[src/rtl/sum_accumulator.sv]
// Batch accumulator: sums a programmable number of adder results ({cout,sum})
// and presents the total, with a sticky overflow flag, through a valid/ready output.
module sum_accumulator #(
    parameter int N     = 4,
    parameter int ACC_W = N + 5
) (
    input  logic             clk,
    input  logic             rst_n,
    input  logic             clr,
    input  logic [3:0]       len,
    input  logic             in_valid,
    output logic             in_ready,
    input  logic [N-1:0]     in_sum,
    input  logic             in_cout,
    output logic             out_valid,
    input  logic             out_ready,
    output logic [ACC_W-1:0] out_total,
    output logic             out_ovf,
    output logic             busy
);

    typedef enum logic [1:0] {IDLE, ACCUM, DONE} state_t;

    state_t           state_q;
    logic [ACC_W-1:0] acc_q;
    logic [4:0]       cnt_q;
    logic [4:0]       target_q;
    logic             ovf_q;

    logic [ACC_W:0]   beat_ext;
    logic [ACC_W:0]   sum_d;
    logic [4:0]       target_d;
    logic [4:0]       cnt_d;
    logic             beat;

    // One spare MSB on the adder so the carry out of the accumulator is the overflow
    assign beat_ext = (ACC_W + 1)'({in_cout, in_sum});
    assign sum_d    = {1'b0, acc_q} + beat_ext;
    assign target_d = (len == 4'd0) ? 5'd16 : {1'b0, len};
    assign cnt_d    = cnt_q + 5'd1;
    assign beat     = in_valid && in_ready;

    always_ff @(posedge clk or negedge rst_n) begin
        if (!rst_n) begin
            state_q  <= IDLE;
            acc_q    <= '0;
            cnt_q    <= '0;
            target_q <= '0;
            ovf_q    <= 1'b0;
        end else if (clr) begin
            state_q  <= IDLE;
            acc_q    <= '0;
            cnt_q    <= '0;
            target_q <= '0;
            ovf_q    <= 1'b0;
        end else begin
            case (state_q)
                IDLE: begin
                    if (beat) begin
                        target_q <= target_d;
                        acc_q    <= beat_ext[ACC_W-1:0];
                        ovf_q    <= 1'b0;
                        cnt_q    <= 5'd1;
                        state_q  <= (target_d == 5'd1) ? DONE : ACCUM;
                    end
                end
                ACCUM: begin
                    if (beat) begin
                        acc_q <= sum_d[ACC_W-1:0];
                        cnt_q <= cnt_d;
                        if (sum_d[ACC_W]) ovf_q <= 1'b1;
                        if (cnt_d == target_q) state_q <= DONE;
                    end
                end
                DONE: begin
                    if (out_ready) state_q <= IDLE;
                end
                default: state_q <= IDLE;
            endcase
        end
    end

    assign in_ready  = (state_q != DONE);
    assign out_valid = (state_q == DONE);
    assign out_total = out_valid ? acc_q : '0;
    assign out_ovf   = out_valid & ovf_q;
    assign busy      = (state_q != IDLE);

endmodule

[config.mk]
export PLATFORM = ihp-sg13g2
export DESIGN_NAME = sum_accumulator
export DESIGN_NICKNAME = d
export VERILOG_FILES = /design/src/rtl/sum_accumulator.sv
export SDC_FILE = /design/constraint.sdc
export NUM_CORES = 1
export LEC_CHECK = 0
export ABC_AREA = 1
export BUFFER_PORTS_ARGS = -buffer_cell sg13g2_buf_2
export CAP_MARGIN = 20
export CORE_MARGIN = 22
export CORE_UTILIZATION = 41
export CTS_CLUSTER_SIZE = 5
export DETAILED_ROUTE_END_ITERATION = 6
export PLACE_DENSITY = 0.64
export SETUP_SLACK_MARGIN = 0.1
export SYNTH_ARGS = -nofsm -noshare
export SYNTH_HDL_FRONTEND = slang
export SYNTH_SLANG_ARGS = --single-unit
[constraint.sdc]
create_clock -name clk -period 2.84 [get_ports clk]
set_input_delay 0.284 -clock clk [delete_from_list [all_inputs] [get_ports clk]]
set_output_delay 0.284 -clock clk [all_outputs]
set_load 0.02 [all_outputs]
# Word level (Yosys, flattened, before mapping)
# Index checks and enable logic that the tools add are counted.
[word_totals]
regBits = 22
in_bits = 14
output_inout_bits = 13
[op_classes]
addsub = 2
eq_ne = 10
n_mux = 25
n_bitwise = 1
reduce_logical = 11
[ops]
columns = ["cell", "count"]
rows = [
  ["$mux 9", 4],
  ["$mux 5", 7],
  ["$pmux 9 s2", 1],
  ["$mux 2", 6],
  ["$ne 3x3->1 const B", 4],
  ["$add 9x5->10", 1],
  ["$pmux 5 s2", 1],
  ["$reduce_and 4->1", 2],
  ["$pmux 2 s3", 1],
  ["$reduce_bool 2->1", 3],
  ["$add 5x1->5 const B", 1],
  ["$eq 5x1->1 const B", 1],
  ["$eq 5x5->1", 1],
  ["$logic_not 4->1", 1],
  ["$mux 1", 4],
  ["$ne 3x2->1 const B", 1],
  ["$reduce_and 3->1", 1],
  ["$reduce_bool 3->1", 1],
  ["$eq 2x1->1 const B", 1],
  ["$eq 2x2->1 const B", 1],
  ["$logic_not 2->1", 1],
  ["$ne 2x2->1 const B", 1],
  ["$pmux 1 s2", 1],
  ["$reduce_and 2->1", 1],
  ["2 further kinds", 2],
]

# Logic depth before layout (Yosys ltp)
# Gate-level depths: netlist of the first run.
[logic_depth]
word_depth = 7
depth_mapped = 12
ltp_nobuf = 12

# Worst setup path after synthesis of the first run
# No wires, ideal clock.
[synth_timing]
path_kind = "input port to flip-flop"
start = "input port in_sum[0]"
end = "register ovf_q"
t_arrival_ns = 1.087
path_slack_ns = 1.628
cell_stages = 12
n_path_buf = 0
path_cell_list = "nand2_2 -> o21ai_1 -> nand2_1 -> nand2_2 -> nand2_2 -> nand2_2 -> nand2_2 -> nand2_2 -> nand3_1 -> nor2_2 -> nand3_1 -> a21oi_1"
[synth_between]
elab_chain_cells = 3
[synth_rtl]
columns = ["element", "line_no", "source"]
rows = [
  ["from (decl)", "13", "input logic [N-1:0] in_sum,"],
  ["$add 9x5->10", "38", "assign sum_d = {1'b0, acc_q} + beat_ext;"],
  ["$ne 3x3->1 (no line)", "--", ""],
  ["$reduce_and 4->1 (no line)", "--", ""],
  ["to (signal assigned)", "49", "ovf_q <= 1'b0;"],
  ["to (signal assigned)", "55", "ovf_q <= 1'b0;"],
  ["to (signal assigned)", "62", "ovf_q <= 1'b0;"],
  ["to (decl)", "28", "logic ovf_q;"],
]
# Every way passes these cells.
# A chain may end at the register's enable or synchronous reset.

# Final worst setup path of the first run
[layout_timing]
start = "register cnt_q[0]"
end = "register state_q[0]"
[layout_between]
elab_chain_cells = 4
[layout_rtl]
columns = ["element", "line_no", "source"]
rows = [
  ["from (decl)", "26", "logic [4:0] cnt_q;"],
  ["from (signal assigned)", "70", "cnt_q <= cnt_d;"],
  ["$add 5x1->5", "40", "assign cnt_d = cnt_q + 5'd1;"],
  ["$eq 5x5->1", "72", "if (cnt_d == target_q) state_q <= DONE;"],
  ["$ne 3x3->1 (no line)", "--", ""],
  ["$reduce_and 4->1 (no line)", "--", ""],
  ["to (signal assigned)", "64", "state_q <= (target_d == 5'd1) ? DONE : ACCUM;"],
  ["to (decl)", "24", "state_t state_q;"],
]
# Every way passes these cells.

==> metrics.txt, run 1 <==
worst slack, placed=1.39 ns; Worst-Skew Late Latency=0.19 ns; DP HPWL=3670 um; DR pass1 iterations=4; CTS Buf Count=5; drt drc=0; sequential-to-total area share from yosys stat=45.1%; post-synth net total=186; multiplexer area fraction after synthesis=0%; Setup violations, final=0; Critical R2R Capture=state_q[0]; Final WS setup=1.49 ns; register bit total from synthesis=22; Slew headroom=90.6%; Die Y=120 um; GRT Util Overall=4.59%; antenna violation net count after detailed routing=0; synth top area cells=dfrbpq_1, o21ai_1, nand2_1, inv_1, nor2_1; Max clock buf depth=2; drt wl/cell=21.0 um; Peak Freq=0.743 GHz; largest area contributor in the netlist=dfrbpq_1; XOR/XNOR share of the synthesized area=9.72%; synthesized instance count=172; Final Skew=0.00308 ns; CP Class=reg -> reg; initial antenna violation count=0; IO Count=27; Reg-to-Reg Start=cnt_q[0]; die width=120 um; Metal4 routed WL=52 um; Worst R2R Setup Slack=1.49 ns; slew of the pin with the lowest slew margin=0.236 ns; RSZ-0062 raised after global routing=no; kind of end point of the critical path=flop; pin count of the biggest net entering global routing=9; VDD IR max=3.36 mV; CTS Sinks=22; vias post-DR=1,177; die area=14,500 um2; Root Driver=buf_4; CTS tree=done; nets@finish=223; fraction of layout cells with a size suffix above 1=19.1%; Fill cells=363; Mean Syn Cell Area=13.9 um2; port buffer count=26; top cell type's share of synthesized area=45.1%; fraction of the mapped netlist area in simple logic gates=22.5%; number of global-route vias before repair=1,214; CP arrival=1.41 ns; first-pass GRT wire length=7240 um; Area Growth Syn to Fin=14.6%; GPL Wtd Cong=0.488; grt total ovfl=0; # Post-CTS Setup Buffers=0; Compound-Gate Fraction of Synth Area=15.9%; leakage=195 nW; Max Cap Viol=0; final WL=4390 um; # hold bufs at CTS=0; status=complete, no violations; CTS resizes=0; Via-to-Cell Ratio=5.63; Slew Viols, Final=0; Hold WC Path Type=in -> async; largest family of logic cells by synthesized area=simple AND/OR/NAND/NOR gates; Worst-path clk slew=0.04 ns; DR iter-0 viols=38; Final Hold Vio Count=0; CTS H-tree lvls=2; num rows=20; Tapcell Cnt=0; Initial Utilization=41.7%; Ys Warns=1; setup TNS=0 ns; Metal2 WL=2190 um; Sequential Area=1080 um2; Reg2Reg Depth=8; crit share post-route=47.4%; Core Region=5730 um2; Metal3 Wirelength=2140 um; synthesized area=2390 um2; max-fanout violation count=0; CP Max Fanout=5; Antenna Cells=0; power density cells=313 nW/um2; worst endpoint required time=2.90 ns; Final Critical Period=1.35 ns; Netlist cell types=18; Startpoint Class=flop; multi-input combinational cell area=1150 um2
==> flip-flops by register name, summed over array words and instances (netlist names) <==
register	cells
target_q	5
ovf_q	1
cnt_q	5
acc_q	9
state_q	2
==> layer usage <==
layer   vias to the layer above  GRT usage, %  share of wire [%]
Metal4                        0             0                1.2
Metal3                       18          7.79                 49
Metal5                        -             0                  0
Metal2                      520          11.0                 50
Metal1                      639             -                  -
==> cell usage after synthesis, drive strengths merged <==
cell    count
nand3b      1
nand2b      3
a21oi       8
nor3        1
nand2      29
nand3       5
dfrbpq     22
a21o        5
inv        27
xor2       10
o21ai      27
buf         2
nand4       2
xnor2       6
nor2b       2
nor2       22
==> worst max-delay path: stages, from the launching register on <==
cell and delay, ns:
dfrbpq_1 0.25, nand2_2 0.08, nor2_1 0.11, xnor2_1 0.14, xor2_1 0.13, nand4_1 0.11
o21ai_1 0.14, nand3_1 0.16, o21ai_1 0.12
==> final cells by class <==
| class | instances | share of cell area, % |
|---|---|---|
| clock buffers | 5 | 2.65 |
| clock inverters | 2 | 0.398 |
| inverters | 27 | 5.37 |
| multi-input cells | 121 | 42.0 |
| flip-flops and latches | 22 | 39.4 |
| repair buffers | 32 | 10.2 |
==> cell families (layout without fill, tap and decap cells) <==
kind of cell / after synthesis / after routing
buffers and inverters: 29 / 66
and+or+nand+nor: 65 / 65
xor gates and xnor gates: 16 / 16
AOI/OAI and AO/OA: 40 / 40
DFF: 22 / 22
==> through the flow <==
step           total power, mW  cell area, um2  instances  hold WS, ns  utilization [%]
2_1_floorplan            0.662            2390        172        0.276                -
3_3_place_gp             0.723            2650        202        0.292             46.3
3_5_place_dp             0.728            2650        202        0.292             46.3
4_1_cts                  0.864            2740        209        0.254             47.8
5_1_grt                  0.906            2740        209        0.248             47.8
6_report                 0.858            2740        209        0.258             47.8
==> worst max-delay path by stage <==
stage	start	endpoint	slack, ns	cells past startpoint
global placement	in_sum[0]	ovf_q	1.39	13
detailed placement	in_sum[0]	ovf_q	1.39	13
finish	cnt_q[0]	state_q[0]	1.49	8
CTS	cnt_q[0]	state_q[0]	1.49	8
floorplan	in_sum[0]	ovf_q	1.63	12
global route	state_q[0]	acc_q[7]	1.34	10
==> where the power goes <==
group	switching [mW]	internal, mW	total [mW]
Combinational	0.135	0.0793	0.214
Sequential	0.0228	0.485	0.508
Clock	0.0687	0.0670	0.136
==> layout by cell type (no fill, tap or decap), types with 5 or more instances in the layout <==
master / instances
dfrbpq_1: 22
buf_4: 5
xor2_1: 10
nor2_1: 20
xnor2_1: 6
buf_1: 6
nand2_1: 22
o21ai_1: 27
inv_1: 29
buf_2: 26
nand3_1: 5
a21oi_1: 8
a21o_1: 5
nand2_2: 7
No activity file was read; power rests on OpenSTA's default activity.
==> run 2: changes to the inputs <==
==> constraint.sdc (replaced) <==
create_clock -name clk -period 1.3 [get_ports clk]
set_input_delay 0.13 -clock clk [delete_from_list [all_inputs] [get_ports clk]]
set_output_delay 0.13 -clock clk [all_outputs]
set_load 0.02 [all_outputs]
==> run 2 against run 1 <==
Sequential cell count unchanged. Critical path depth up 5. Register-to-register slack worse by 1.5 ns. Clock power up 120%. Die area unchanged. Core utilization up 4.1 points. Non-clock buffer count up 27. Combinational power rose to 2.5 times the previous value. Final cell count up 13%.
==> metrics.txt, run 2 (synthesis results as in run 1) <==
Reg-to-Reg Start=acc_q[0]; Fill cells=354; Worst-path clk slew=0.04 ns; slew of the pin with the lowest slew margin=0.332 ns; first-pass GRT wire length=7890 um; CTS Sinks=22; Die Y=120 um; final WL=5080 um; Finished Cell Area=2970 um2; status=complete, no violations; register share of total power=56.9%; hold_ws=0.123 ns; Slew headroom=86.8%; Hold WC Path Type=in -> reg; Max Cap Viol=0; DR pass1 iterations=4; CP Class=reg -> reg; Largest Register=acc_q; DP Area=2690 um2; Final Hold Vio Count=0; pin count of the biggest net entering global routing=9; Startpoint Class=flop; commonest non-fill, non-tap cell in the layout=buf_1; Core Region=5730 um2; Worst-Skew Late Latency=0.19 ns; Max clock buf depth=2; Final Skew=0.00426 ns; GPL Wtd Cong=0.485; Root Driver=buf_4; drt drc=0; CTS tree=done; DP HPWL=3860 um; Clk pwr share=15.5%; IO Count=27; CTS Buf Count=5; Metal3 Wirelength=2340 um; CTS H-tree lvls=2; antenna violation net count after detailed routing=0; Setup violations, final=0; crit share post-route=97.1%; Area Growth Syn to Fin=24.3%; Peak Freq=0.792 GHz; DR iter-0 viols=83; RSZ-0062 raised after global routing=yes; worst hold start=len[2]; setup TNS=0 ns; crit path from=acc_q[0]; Metal2 WL=2590 um; max-fanout violation count=0; CP Max Fanout=3; nets@finish=250; Final Critical Period=1.26 ns; CP arrival=1.32 ns; drt wl/cell=21.5 um; grt total ovfl=0; fraction of layout cells with a size suffix above 1=22.0%; worst endpoint required time=1.36 ns; Metal4 routed WL=149 um; die width=120 um; initial antenna violation count=0; VDD IR max=3.09 mV; internal power=1.42 mW; Tapcell Cnt=0; number of global-route vias before repair=1,309; # hold bufs at CTS=0; vias post-DR=1,291; leakage=183 nW; Combinational Power Share=27.6%; Initial Utilization=41.7%; commonest cells after routing, fill and taps aside=buf_1, inv_1, buf_2; power density cells=659 nW/um2; Slew Viols, Final=0; Regs by FF count=acc_q (9), cnt_q (5), target_q (5); NetSw=0.534 mW; num rows=20; die area=14,500 um2; Via-to-Cell Ratio=5.47; Antenna Cells=0; Switching Fraction=27.3%; Power, Total=1.96 mW; port buffer count=26; GRT Util Overall=5.06%; kind of end point of the critical path=flop; number of flip-flops in the largest register=9
-- run 2: repair_timing --
action / 4_1_cts / 5_1_grt
gates resized for setup: 3 / 10
pin swaps: 7 / 8
endpoints found under the setup margin: 5 / 20
cloned: 0 / 0
setup buffers: 16 / 6
-- run 2: power by group through the flow --
stage	Sequential, mW	Combinational (mW)	Clock [mW]
after floorplan	1.11	0.334	0
after global placement	1.12	0.477	0
after detailed placement	1.12	0.492	0
after CTS	1.11	0.516	0.315
after global routing	1.12	0.602	0.347
final	1.11	0.540	0.304
-- run 2: final timing paths --
check                              endpoint  slack [ns]  cells after the start
min in group asynchronous        state_q[1]        0.15                      1
worst min register to register  target_q[0]        0.30                      2
max in group asynchronous          acc_q[8]        0.84                      2
worst max register to register     acc_q[6]        0.04                     13
worst max-delay path               acc_q[6]        0.04                     13
worst min-delay path            target_q[2]        0.12                      3
-- run 2: cell type report --
class / instances / area, um2 / share of cell area (%)
clock inverters: 2 / 10.9 / 0.367
flip-flops and latches: 22 / 1090 / 36.5
inverters: 27 / 149 / 5.01
multi-input cells: 121 / 1170 / 39.3
repair buffers: 59 / 486 / 16.4
clock buffers: 5 / 72.6 / 2.44
-- run 2: critical path: stages, from the launching register on --
cell and delay (ns):
dfrbpq_2 0.19, nand2_2 0.05, o21ai_1 0.15, nand2_1 0.10, nand2_2 0.05, nand2_2 0.05, nand2_2 0.05, nand2_2 0.06
buf_1 0.07, buf_2 0.07, a21oi_2 0.08, nand2b_1 0.09, nand3_1 0.08, o21ai_1 0.05
-- run 2: per-stage QoR --
stage | util (%) | setup slack [ns] | cells
after floorplan | - | 0.166 | 172
after global placement | 46.9 | 0.0245 | 207
after detailed placement | 46.9 | -0.00870 | 207
after CTS | 50.5 | 0.0427 | 230
after global routing | 51.8 | -0.0968 | 236
final | 51.8 | 0.0374 | 236
-- run 2: metal layers --
| metal | GRT usage, % | part of all wire (%) |
|---|---|---|
| Metal3 | 8.21 | 46 |
| Metal5 | 0 | 0 |
| Metal4 | 0.202 | 2.9 |
| Metal2 | 12.4 | 51 |
==> run 3: changes to the inputs <==
--- a/config.mk
+++ b/config.mk
@@ -12,7 +12,7 @@
 export CORE_UTILIZATION = 41
 export CTS_CLUSTER_SIZE = 5
 export DETAILED_ROUTE_END_ITERATION = 6
-export PLACE_DENSITY = 0.64
+export PLACE_DENSITY = 0.72
 export SETUP_SLACK_MARGIN = 0.1
 export SYNTH_ARGS = -nofsm -noshare
 export SYNTH_HDL_FRONTEND = slang
==> run 3 against run 2 <==
Power is 1.8% lower. Die area stayed put. Sequential power hardly changed. Sequential cell count stayed put. Setup slack better by 0.029 ns. Global-route usage is 0.39 points lower. Wire length is 9.8% lower. Combinational power is 5.7% lower. Non-clock buffer count is 12 lower. Critical path type unchanged. Critical endpoint is now state_q[0]. Largest power group unchanged.
==> metrics.txt, run 3 (synthesis results as in run 1) <==
CP Max Fanout=3; Final Hold Vio Count=0; Max clock buf depth=2; DR pass1 iterations=4; Slew Viols, Final=0; die width=120 um; nets@finish=238; status=complete, no violations; Root Driver=buf_4; commonest non-fill, non-tap cell in the layout=buf_2; Slew headroom=87.8%; initial antenna violation count=0; RSZ-0062 raised after global routing=yes; antenna violation net count after detailed routing=0; first-pass GRT wire length=7290 um; Via-to-Cell Ratio=5.39; CTS H-tree lvls=2; vias post-DR=1,207; DP HPWL=3700 um; Max Cap Viol=0; Worst-Skew Late Latency=0.20 ns; Regs by FF count=acc_q (9), cnt_q (5), target_q (5); Final Skew=0.00569 ns; die area=14,500 um2; drt drc=0; Initial Utilization=41.7%; Startpoint Class=flop; multi-input combinational cell area=1160 um2; worst slack, placed=0.0367 ns; Worst-path clk slew=0.04 ns; CP arrival=1.30 ns; GRT Util Overall=4.67%; worst endpoint required time=1.37 ns; number of flip-flops in the largest register=9; port buffer count=26; Core Region=5730 um2; power density cells=670 nW/um2; Sequential Area=1080 um2; Largest Register=acc_q; CTS tree=done; CTS Buf Count=5; VDD IR max=4.52 mV; Power, Total=1.92 mW; pin count of the biggest net entering global routing=9; slew of the pin with the lowest slew margin=0.306 ns; Fill cells=368; kind of end point of the critical path=flop; number of global-route vias before repair=1,230; Antenna Cells=0; grt total ovfl=0; Tapcell Cnt=0; Die Y=120 um; Setup violations, final=0; Hold WC Path Type=in -> async; drt wl/cell=20.5 um; IO Count=27; setup TNS=0 ns; DR iter-0 viols=45; Final Critical Period=1.23 ns; leakage=186 nW; commonest cells after routing, fill and taps aside=buf_2, inv_1, o21ai_1; Area Growth Syn to Fin=20.0%; Final WS setup=0.0664 ns; crit share post-route=94.9%; fraction of layout cells with a size suffix above 1=21.9%; CP Class=reg -> reg; CTS Sinks=22; # hold bufs at CTS=0; GPL Wtd Cong=0.504; max-fanout violation count=0; Peak Freq=0.811 GHz; num rows=20; final WL=4580 um
==> run 3: critical path, stage by stage, from the launching register on <==
cell      delay (ns)
dfrbpq_1        0.20
nand2_2         0.07
buf_2           0.09
xnor2_1         0.12
xnor2_1         0.12
nand4_1         0.13
o21ai_1         0.12
nand3_1         0.15
o21ai_1         0.12
==> run 3: path summary, 6_finish.rpt <==
| path | startpoint | end | slack, ns | cells after the start |
|---|---|---|---|---|
| max | cnt_q[0] | state_q[0] | 0.07 | 8 |
| min in group clk | len[2] | target_q[2] | 0.12 | 3 |
| min reg2reg | ovf_q | ovf_q | 0.30 | 2 |
| max in group asynchronous | rst_n | acc_q[3] | 0.88 | 2 |
| min | rst_n | state_q[0] | 0.12 | 1 |
| max reg2reg | cnt_q[0] | state_q[0] | 0.07 | 8 |
==> run 3: repair_timing <==
action / CTS / global route
resized for setup: 3 / 6
pin swaps: 3 / 7
endpoints found under the setup margin: 5 / 21
setup buffers: 3 / 5
==> run 3: metal layers <==
metal / part of all wire, % / track usage [%] / routed length, um / vias to the layer above
Metal2: 53 / 11.6 / 2420 / 522
Metal3: 45 / 7.56 / 2080 / 16
Metal5: 0 / 0 / 0 / -
Metal1: - / - / - / 669
Metal4: 1.6 / 0 / 75 / 0
==> run 3: area by class of cell <==
type / instances / area share (%)
Clock inverter: 2 / 0.380
Timing Repair Buffer: 47 / 13.8
Multi-Input combinational cell: 121 / 40.4
Sequential cell: 22 / 37.7
Inverter: 27 / 5.19
Clock buffer: 5 / 2.53
==> run 3: power breakdown <==
part	internal (mW)	switching, mW	total [mW]
clock	0.146	0.156	0.303
combinational	0.202	0.307	0.509
sequential	1.06	0.0483	1.11
==> run 3: metrics by stage <==
stage	area, um2	util [%]	std cells	hold WS [ns]
6_report	2870	50.0	224	0.117
5_1_grt	2870	50.0	224	0.110
4_1_cts	2820	49.1	219	0.115
3_5_place_dp	2710	47.2	209	0.297
3_3_place_gp	2710	47.2	209	0.290
2_1_floorplan	2390	-	172	0.227
